===== src/rtl/sync_fifo_ft_if.sv =====
// Handshake and status bundle for sync_fifo_ft.
// The master side is the producer/consumer; the slave side is the FIFO.
interface sync_fifo_ft_if #(
  parameter int DW    = 8,
  parameter int DEPTH = 16
);
  localparam int AW = $clog2(DEPTH);

  logic          flush;
  logic          clr_err;
  logic          wen;
  logic [DW-1:0] data_in;
  logic          ren;
  logic [DW-1:0] data_out;
  logic          data_valid;
  logic          empty;
  logic          full;
  logic          almost_empty;
  logic          almost_full;
  logic [AW:0]   count;
  logic          overflow;
  logic          underflow;

  modport master (
    output flush, clr_err, wen, data_in, ren,
    input  data_out, data_valid, empty, full, almost_empty, almost_full,
           count, overflow, underflow
  );

  modport slave (
    input  flush, clr_err, wen, data_in, ren,
    output data_out, data_valid, empty, full, almost_empty, almost_full,
           count, overflow, underflow
  );
endinterface


===== src/rtl/sync_fifo_ft.sv =====
// Single-clock FIFO with extra-MSB pointers, occupancy count, almost flags,
// standard or first-word-fall-through read mode, flush and sticky error flags.
module sync_fifo_ft #(
  parameter int DW        = 8,
  parameter int DEPTH     = 16,
  parameter int FWFT      = 0,
  parameter int AF_THRESH = DEPTH - 2,
  parameter int AE_THRESH = 2
) (
  input  logic           clk,
  input  logic           rst_n,
  sync_fifo_ft_if.slave  bus
);
  localparam int          AW   = $clog2(DEPTH);
  localparam logic [AW:0] AF_C = (AW + 1)'(AF_THRESH);
  localparam logic [AW:0] AE_C = (AW + 1)'(AE_THRESH);

  logic [DW-1:0] mem_q [DEPTH];
  logic [AW:0]   wptr_q, wptr_d;
  logic [AW:0]   rptr_q, rptr_d;
  logic          ovf_q, ovf_d;
  logic          unf_q, unf_d;
  logic [DW-1:0] dout_q, dout_d;
  logic          dvalid_q, dvalid_d;
  logic [AW:0]   count;
  logic          empty;
  logic          full;
  logic          wr_acc;
  logic          rd_acc;

  assign count = wptr_q - rptr_q;
  assign empty = (wptr_q == rptr_q);
  assign full  = (wptr_q[AW] != rptr_q[AW]) && (wptr_q[AW-1:0] == rptr_q[AW-1:0]);

  always_comb begin
    wr_acc   = bus.wen && !full && !bus.flush;
    rd_acc   = bus.ren && !empty && !bus.flush;
    wptr_d   = wptr_q;
    rptr_d   = rptr_q;
    ovf_d    = ovf_q;
    unf_d    = unf_q;
    dout_d   = dout_q;
    dvalid_d = 1'b0;

    // Setting an error wins over clearing it in the same cycle.
    if (bus.clr_err) begin
      ovf_d = 1'b0;
      unf_d = 1'b0;
    end
    if (!bus.flush) begin
      if (bus.wen && full)  ovf_d = 1'b1;
      if (bus.ren && empty) unf_d = 1'b1;
    end

    if (bus.flush) begin
      wptr_d = '0;
      rptr_d = '0;
    end else begin
      if (wr_acc) wptr_d = wptr_q + 1'b1;
      if (rd_acc) begin
        rptr_d   = rptr_q + 1'b1;
        dout_d   = mem_q[rptr_q[AW-1:0]];
        dvalid_d = 1'b1;
      end
    end
  end

  always_ff @(posedge clk or negedge rst_n) begin
    if (!rst_n) begin
      wptr_q   <= '0;
      rptr_q   <= '0;
      ovf_q    <= 1'b0;
      unf_q    <= 1'b0;
      dout_q   <= '0;
      dvalid_q <= 1'b0;
    end else begin
      wptr_q   <= wptr_d;
      rptr_q   <= rptr_d;
      ovf_q    <= ovf_d;
      unf_q    <= unf_d;
      dout_q   <= dout_d;
      dvalid_q <= dvalid_d;
    end
  end

  // Storage carries no reset so it can map onto RAM.
  always_ff @(posedge clk) begin
    if (wr_acc) mem_q[wptr_q[AW-1:0]] <= bus.data_in;
  end

  assign bus.data_out     = (FWFT != 0) ? (empty ? '0 : mem_q[rptr_q[AW-1:0]]) : dout_q;
  assign bus.data_valid   = (FWFT != 0) ? !empty : dvalid_q;
  assign bus.empty        = empty;
  assign bus.full         = full;
  assign bus.count        = count;
  assign bus.almost_empty = (count <= AE_C);
  assign bus.almost_full  = (count >= AF_C);
  assign bus.overflow     = ovf_q;
  assign bus.underflow    = unf_q;
endmodule

===== src/flat_wrapper.sv =====
// flat-port wrapper written by rule: the top's interface ports become plain ports
module sync_fifo_ft_flat 
#(
  parameter int DW        = 8,
  parameter int DEPTH     = 16,
  parameter int FWFT      = 0,
  parameter int AF_THRESH = DEPTH - 2,
  parameter int AE_THRESH = 2
)
  (clk, rst_n, bus_flush, bus_clr_err, bus_wen, bus_data_in, bus_ren, bus_data_out, bus_data_valid, bus_empty, bus_full, bus_almost_empty, bus_almost_full, bus_count, bus_overflow, bus_underflow);
  sync_fifo_ft_if #(.DW(DW), .DEPTH(DEPTH)) bus_i ();
  input  logic clk;
  input  logic rst_n;
  input wire logic [$bits(bus_i.flush)-1:0] bus_flush;
  input wire logic [$bits(bus_i.clr_err)-1:0] bus_clr_err;
  input wire logic [$bits(bus_i.wen)-1:0] bus_wen;
  input wire logic [$bits(bus_i.data_in)-1:0] bus_data_in;
  input wire logic [$bits(bus_i.ren)-1:0] bus_ren;
  output wire logic [$bits(bus_i.data_out)-1:0] bus_data_out;
  output wire logic [$bits(bus_i.data_valid)-1:0] bus_data_valid;
  output wire logic [$bits(bus_i.empty)-1:0] bus_empty;
  output wire logic [$bits(bus_i.full)-1:0] bus_full;
  output wire logic [$bits(bus_i.almost_empty)-1:0] bus_almost_empty;
  output wire logic [$bits(bus_i.almost_full)-1:0] bus_almost_full;
  output wire logic [$bits(bus_i.count)-1:0] bus_count;
  output wire logic [$bits(bus_i.overflow)-1:0] bus_overflow;
  output wire logic [$bits(bus_i.underflow)-1:0] bus_underflow;
  assign bus_i.flush = bus_flush;
  assign bus_i.clr_err = bus_clr_err;
  assign bus_i.wen = bus_wen;
  assign bus_i.data_in = bus_data_in;
  assign bus_i.ren = bus_ren;
  assign bus_data_out = bus_i.data_out;
  assign bus_data_valid = bus_i.data_valid;
  assign bus_empty = bus_i.empty;
  assign bus_full = bus_i.full;
  assign bus_almost_empty = bus_i.almost_empty;
  assign bus_almost_full = bus_i.almost_full;
  assign bus_count = bus_i.count;
  assign bus_overflow = bus_i.overflow;
  assign bus_underflow = bus_i.underflow;
  sync_fifo_ft #(.DW(DW), .DEPTH(DEPTH), .FWFT(FWFT), .AF_THRESH(AF_THRESH), .AE_THRESH(AE_THRESH)) u_core (.clk(clk), .rst_n(rst_n), .bus(bus_i));
endmodule

===== config.mk =====
export PLATFORM = ihp-sg13g2
export DESIGN_NAME = sync_fifo_ft_flat
export DESIGN_NICKNAME = d
export VERILOG_FILES = /design/src/rtl/sync_fifo_ft_if.sv /design/src/rtl/sync_fifo_ft.sv /design/src/flat_wrapper.sv
export SDC_FILE = /design/constraint.sdc
export NUM_CORES = 1
export LEC_CHECK = 0
export BUFFER_PORTS_ARGS = -buffer_cell sg13g2_buf_4
export CAP_MARGIN = 15
export CORE_UTILIZATION = 50
export CTS_CLUSTER_DIAMETER = 200
export DETAILED_ROUTE_END_ITERATION = 10
export PLACE_DENSITY = 0.72
export SYNTH_ARGS = -nofsm -noshare
export SYNTH_HDL_FRONTEND = slang
export SYNTH_SLANG_ARGS = --single-unit

===== constraint.sdc =====
create_clock -name clk -period 3.19 [get_ports clk]
set_input_delay 0.319 -clock clk [delete_from_list [all_inputs] [get_ports clk]]
set_output_delay 0.319 -clock clk [all_outputs]
set_load 0.02 [all_outputs]

==> metrics.txt, run 1 <==
status finished with violations; failing checks max-fanout violations; simple-gate area share of the yosys netlist 11.6%; DR iter-0 viols 267; clk root buf buf_8; TritonCTS clock tree built; initial core utilization 50.7%; CP Launch Type register; post-route worst setup slack 894 ps; hold wc startpoint bus_ren; hold_buf cts 0; Leak 0.758 uW; crit path time final 2300 ps; Setup Crit Path Kind register to primary output; Total Power 5650 uW; max-fanout violation count 1; initial antenna violation count 0; vias in the first global route 5531; switching share of power 18.6%; H-tree levels 5; Overflow after GRT 0; Synth area leader dfrbpq_1; Distinct cells, synth 30; cells after synthesis 634; DR WL Metal4 610 microns; CTS buffer count 49; Mean Syn Cell Area 21.3 sq um; Worst Hold Depth 3; Reg clk slew, reported paths 30 ps; CTS resizes 0; diodes inserted 0; path depth of the worst reg2reg path 5; Max VDD drop 5.48 mV; r2r startpoint u_core.wptr_q[2]; WP data arrival 1980 ps; xor/xnor share of the synthesized area 1.29%; RSZ-0062 raised after global routing false; post-CTS setup buffers 0; first-pass GRT wire length 38.5 mm; HPWL after DPL 17.4 mm; Clk Latency, worst-skew pair 370 ps; Rows 43; PwrDens 348 nW/um^2; crit share post-route 72.0%; Finished Layout Cells 845; Post-DRT Antenna Nets 0; gpl congestion 0.491; Reg-to-Reg End u_core.mem_q[1][3]; Clk pwr share 38.1%; Reg power frac 50.3%; flop-to-flop setup slack 930 ps; ys flop type dfrbpq_1; Post-Place Setup Slack 915 ps; Max-Cap Viols 0; share of cells above drive strength 1 9.82%; register area share after synthesis 53.9%; Metal2 WL 12.5 mm; Hold Path Class primary input to register; most instantiated cells after synthesis 149 x dfrbpq_1, 143 x mux2_1, 37 x nand2_1; final WL 24.5 mm; Slew Viols, Final 0; Chip Height 200 microns; DRC Markers 0; Mapped Area 13500 sq um; Clock Skews 9.86 ps; upper clock frequency limit 436 MHz; setup TNS 0 ps; Routed WL per cell 29.0 microns; post-synthesis mux area share 23.7%; Gate power share 11.6%; crit end category primary output; GRT Overall Usage 8.55%; Max Fanout on Critical Path 8; Via density 6.06; Cells after DPL 785; Final Setup Violations 0; CTS Buffer Depth 3; Power Internal 4600 uW; Area Overhead vs Synth 20.1%; CP required 2870 ps; Sw Pwr 1050 uW; Slew HR 47.2%; die footprint 39800 sq um; Warnings, synthesis 1; main combinational cell family by area after synthesis multiplexers; IO Count 34; via count 5118; NumNets Final 850; Synth top area share 53.9%; worst hold slack 136 ps; largest net degree at the start of global routing 17; #FFs+latches synth 149; tap cells 0; port bufs 33; core box area 26700 sq um; Metal3 Wirelength 11.4 mm; Worst Tran Pin Value 1330 ps; Final Hold Fails 0; Pre-Repair DR Iteration Count 4; synth top area cells dfrbpq_1 54%, mux2_1 19%, mux4_1 4.5%; most instantiated library cell after synthesis dfrbpq_1; Hold EP u_core.bus.underflow; chip width 200 microns; Sink Count 149; Compound-Gate Fraction of Synth Area 3.93%
==> logic make-up (layout without fill, tap and decap cells) <==
kind of cell | after synthesis | in the layout
multiplexers | 159 | 159
buffers and inverters | 83 | 167
flip-flops | 149 | 149
XOR/XNOR | 12 | 12
AO/OA/AOI/OAI | 52 | 52
other | 1 | 128
AND/OR/NAND/NOR | 178 | 178
==> layer usage <==
layer / vias to the layer above / global-route usage (%) / share of wire, %
Metal5: - / 0 / 0
Metal4: 0 / 0 / 2.5
Metal3: 107 / 14.3 / 46
Metal2: 2378 / 20.5 / 51
Metal1: 2633 / - / -
==> worst max-delay path by stage <==
stage | from | to
floorplan | u_core.rptr_q[1] | bus_almost_empty
global placement | bus_wen | u_core.mem_q[2][3]
detailed placement | bus_wen | u_core.mem_q[1][3]
CTS | u_core.rptr_q[1] | bus_almost_empty
global route | u_core.rptr_q[1] | bus_almost_empty
finish | u_core.rptr_q[1] | bus_almost_empty
==> registers in the layout, indices dropped and copies added, names as in the netlist <==
name and flops:
u_core.bus.overflow 1, u_core.rptr_q 5, u_core.bus.underflow 1, u_core.bus.data_out 8
u_core.bus.data_valid 1, u_core.wptr_q 5, u_core.mem_q 128
==> power groups by stage <==
stage	registers, uW	clock network [uW]	logic, uW
5_1_grt	2860	2260	712
4_1_cts	2840	2160	655
2_1_floorplan	2870	0	411
6_report	2840	2150	653
3_5_place_dp	2860	0	648
3_3_place_gp	2860	0	633
==> critical path, stage by stage (launching register included) <==
cell and delay (ps):
dfrbpq_1 180, buf_1 150, buf_1 350, nor2b_1 120, a221oi_1 180, nand4_1 180, and2_1 140, nor4_1 170
buf_4 150
==> through the flow <==
step / area [sq um] / util (%)
finish: 16200 / 60.9
global route: 16200 / 60.9
CTS: 16200 / 60.9
detailed placement: 14700 / 55.0
global placement: 14700 / 55.0
floorplan: 14500 / -
==> layout by cell type, fill, tap and decap left out, types with 12 or more instances in the layout <==
cell      synthesis  routed
dfrbpq_1        149     149
mux2_1          143     143
tiehi             1     128
buf_1            33      54
nand2_1          37      37
nand2b_1         35      35
buf_8             2      33
buf_4            18      33
inv_1            20      31
nand3_1          30      30
nor2_1           27      27
o21ai_1          24      24
nor2b_1          16      16
mux4_1           16      16
buf_16            0      16
nand4_1          12      12
==> layout make-up <==
class / count / area [sq um]
Sequential cell: 149 / 7300
Timing Repair Buffer: 87 / 871
Inverter: 20 / 109
Multi-Input combinational cell: 401 / 5480
Fill cell: 1324 / 10400
Clock buffer: 49 / 1500
Clock inverter: 11 / 59.9
Tie cell: 128 / 929
Power figures use the tool's default switching activity.
==> inputs of run 2 (changes only) <==
==> constraint.sdc (replaced) <==
create_clock -name clk -period 2.4 [get_ports clk]
set_input_delay 0.24 -clock clk [delete_from_list [all_inputs] [get_ports clk]]
set_output_delay 0.24 -clock clk [all_outputs]
set_load 0.02 [all_outputs]
==> run 2 against run 1 <==
The flow still finishes with violations (max-fanout violations). Via count down 0.57%. Combinational power up 31%. Power up 33%. Critical path type unchanged. Critical endpoint unchanged. Largest cell class unchanged. Largest power group unchanged.
==> metrics.txt, run 2 (synthesized netlist as in run 1, its figures left out) <==
commonest non-fill, non-tap cells in the layout 149 x dfrbpq_1, 143 x mux2_1, 128 x tiehi (unchanged); max incr delay on CP 370 ps (was 350 ps); IO Count 34 (unchanged); DR iter-0 viols 279 (was 267); CTS resizes 0 (unchanged); Worst Tran Pin Value 570 ps (was 1330 ps); initial antenna violation count 0 (unchanged); crit share post-route 90.7%; failing checks max-fanout violations (unchanged); status finished with violations (unchanged); WP data arrival 1940 ps (was 1980 ps); Metal2 WL 12.8 mm (was 12.5 mm); CP cell instances buf_1 -> nor2b_1 -> a221oi_1 -> nand4_1 -> and2_1 -> nor4_1 -> buf_4 (was buf_1 -> buf_1 -> nor2b_1 -> a221oi_1 -> nand4_1 -> and2_1 -> nor4_1 -> buf_4); post-route worst setup slack 222 ps (was 894 ps); chip width 200 microns (unchanged); Bufs and invs on worst path 2 (was 3); r2r startpoint u_core.rptr_q[0] (was u_core.wptr_q[2]); upper clock frequency limit 459 MHz; Post-Place Setup Slack 562 ps (was 915 ps); final WL 23.9 mm (was 24.5 mm); Pre-Repair DR Iteration Count 4 (unchanged); critical path's slowest cell buf_1 (unchanged); via count 5089 (was 5118); CP Launch Type register (unchanged); hold wc startpoint bus_flush (was bus_ren); initial core utilization 50.7% (unchanged); post-CTS setup buffers 0 (unchanged); DR WL Metal4 352 microns (was 610 microns); Setup Crit Path Kind register to primary output (unchanged); Via density 5.94 (was 6.06); crit path launch u_core.rptr_q[1] (unchanged); Routed WL per cell 27.9 microns (was 29.0 microns); Final Setup Violations 0 (unchanged); Clk Latency, worst-skew pair 370 ps (about the same); Overflow after GRT 0 (unchanged); max-fanout violation count 1 (unchanged); CP delay by family, top simple AND/OR/NAND/NOR gates (was buffers and inverters); CTS buffer count 49 (unchanged); Slew HR 77.3% (was 47.2%); CP required 2160 ps (was 2870 ps); Highest Signal Layer Metal5 (was Metal4); Clock Skews 10.8 ps (was 9.86 ps); vias in the first global route 5449 (was 5531); gpl congestion 0.485 (was 0.491); Final Hold Fails 0 (unchanged); Chip Height 200 microns (unchanged); GRT Overall Usage 8.37% (was 8.55%); Reg clk slew, reported paths 30 ps (about the same); port bufs 33 (unchanged); Finished Cell Area 16300 sq um (was 16200 sq um); setup TNS 0 ps (unchanged); Area Overhead vs Synth 20.7% (was 20.1%); share of cells above drive strength 1 9.68% (was 9.82%); Max Fanout on Critical Path 8 (unchanged); die footprint 39800 sq um (unchanged); placed cell area 14800 sq um (was 14700 sq um); crit end category primary output (unchanged); DRC Markers 0 (unchanged); NumNets Final 862 (was 850); RSZ-0062 raised after global routing false (unchanged); fillcell total 1296 (was 1324); CTS Buffer Depth 3 (unchanged); FF+latch area 7300 sq um (unchanged); crit path time final 2180 ps; Max-Cap Viols 0 (unchanged); Hold Path Class primary input to register (unchanged); Sink Count 149 (unchanged); Leak 0.757 uW (was 0.758 uW); first-pass GRT wire length 37.6 mm (was 38.5 mm); HPWL after DPL 17.2 mm (was 17.4 mm); Max VDD drop 7.06 mV (was 5.48 mV); Multi-input gate area 5480 sq um (unchanged); TritonCTS clock tree built (unchanged); diodes inserted 0 (unchanged); tap cells 0 (unchanged); H-tree levels 5 (unchanged); Rows 43 (unchanged); Metal3 Wirelength 10.7 mm (was 11.4 mm); Post-DRT Antenna Nets 0 (unchanged); max FFs per register 128 (unchanged); clk root buf buf_8 (unchanged); core box area 26700 sq um (unchanged); hold_buf cts 0 (unchanged); largest net degree at the start of global routing 17 (unchanged); Slew Viols, Final 0 (unchanged); most common cell after layout, fill and taps aside dfrbpq_1 (unchanged); PwrDens 459 nW/um^2 (was 348 nW/um^2)
## run 2: cell count changes in the layout (fill, tap and decap cells not counted), sizes merged
cell,change
buf,+12
## run 2: per-stage QoR
stage | util [%] | total power [uW] | hold slack, ps | instances
after global routing | 61.2 | 7740 | 9.73 | 857
after global placement | 55.4 | 4640 | 281 | 797
after CTS | 61.2 | 7520 | 16.7 | 857
after detailed placement | 55.4 | 4660 | 292 | 797
final | 61.2 | 7500 | 34.4 | 857
after floorplan | - | 4360 | 297 | 761
## run 2: power breakdown
| group | internal [uW] | switching (uW) |
|---|---|---|
| clock | 1990 | 867 |
| sequential | 3690 | 94.6 |
| combinational | 438 | 419 |
| total | 6120 | 1380 |
## run 2: path summary, 6_finish.rpt
| kind | endpoint | slack (ps) | depth (start not counted) |
|---|---|---|---|
| worst min register to register | u_core.bus.underflow | 300 | 2 |
| worst max-delay path | bus_almost_empty | 220 | 7 |
| worst max register to register | u_core.bus.data_out[7] | 560 | 9 |
| max in group asynchronous | u_core.rptr_q[2] | 1750 | 3 |
| worst min-delay path | u_core.rptr_q[1] | 30 | 2 |
| min in group asynchronous | u_core.bus.overflow | 80 | 1 |
## run 2: area by class of cell
cell class / instances / area share, %
flip-flops and latches: 149 / 44.7
clock buffers: 49 / 9.21
inverters: 20 / 0.666
clock inverters: 11 / 0.367
tie cells: 128 / 5.69
multi-input cells: 401 / 33.5
repair buffers: 99 / 5.86
## run 2: layer usage
layer | GRT usage (%) | up-vias
Metal5 | 0 | -
Metal4 | 0.0668 | 2
Metal3 | 13.6 | 76
Metal2 | 20.4 | 2365
Metal1 | - | 2646
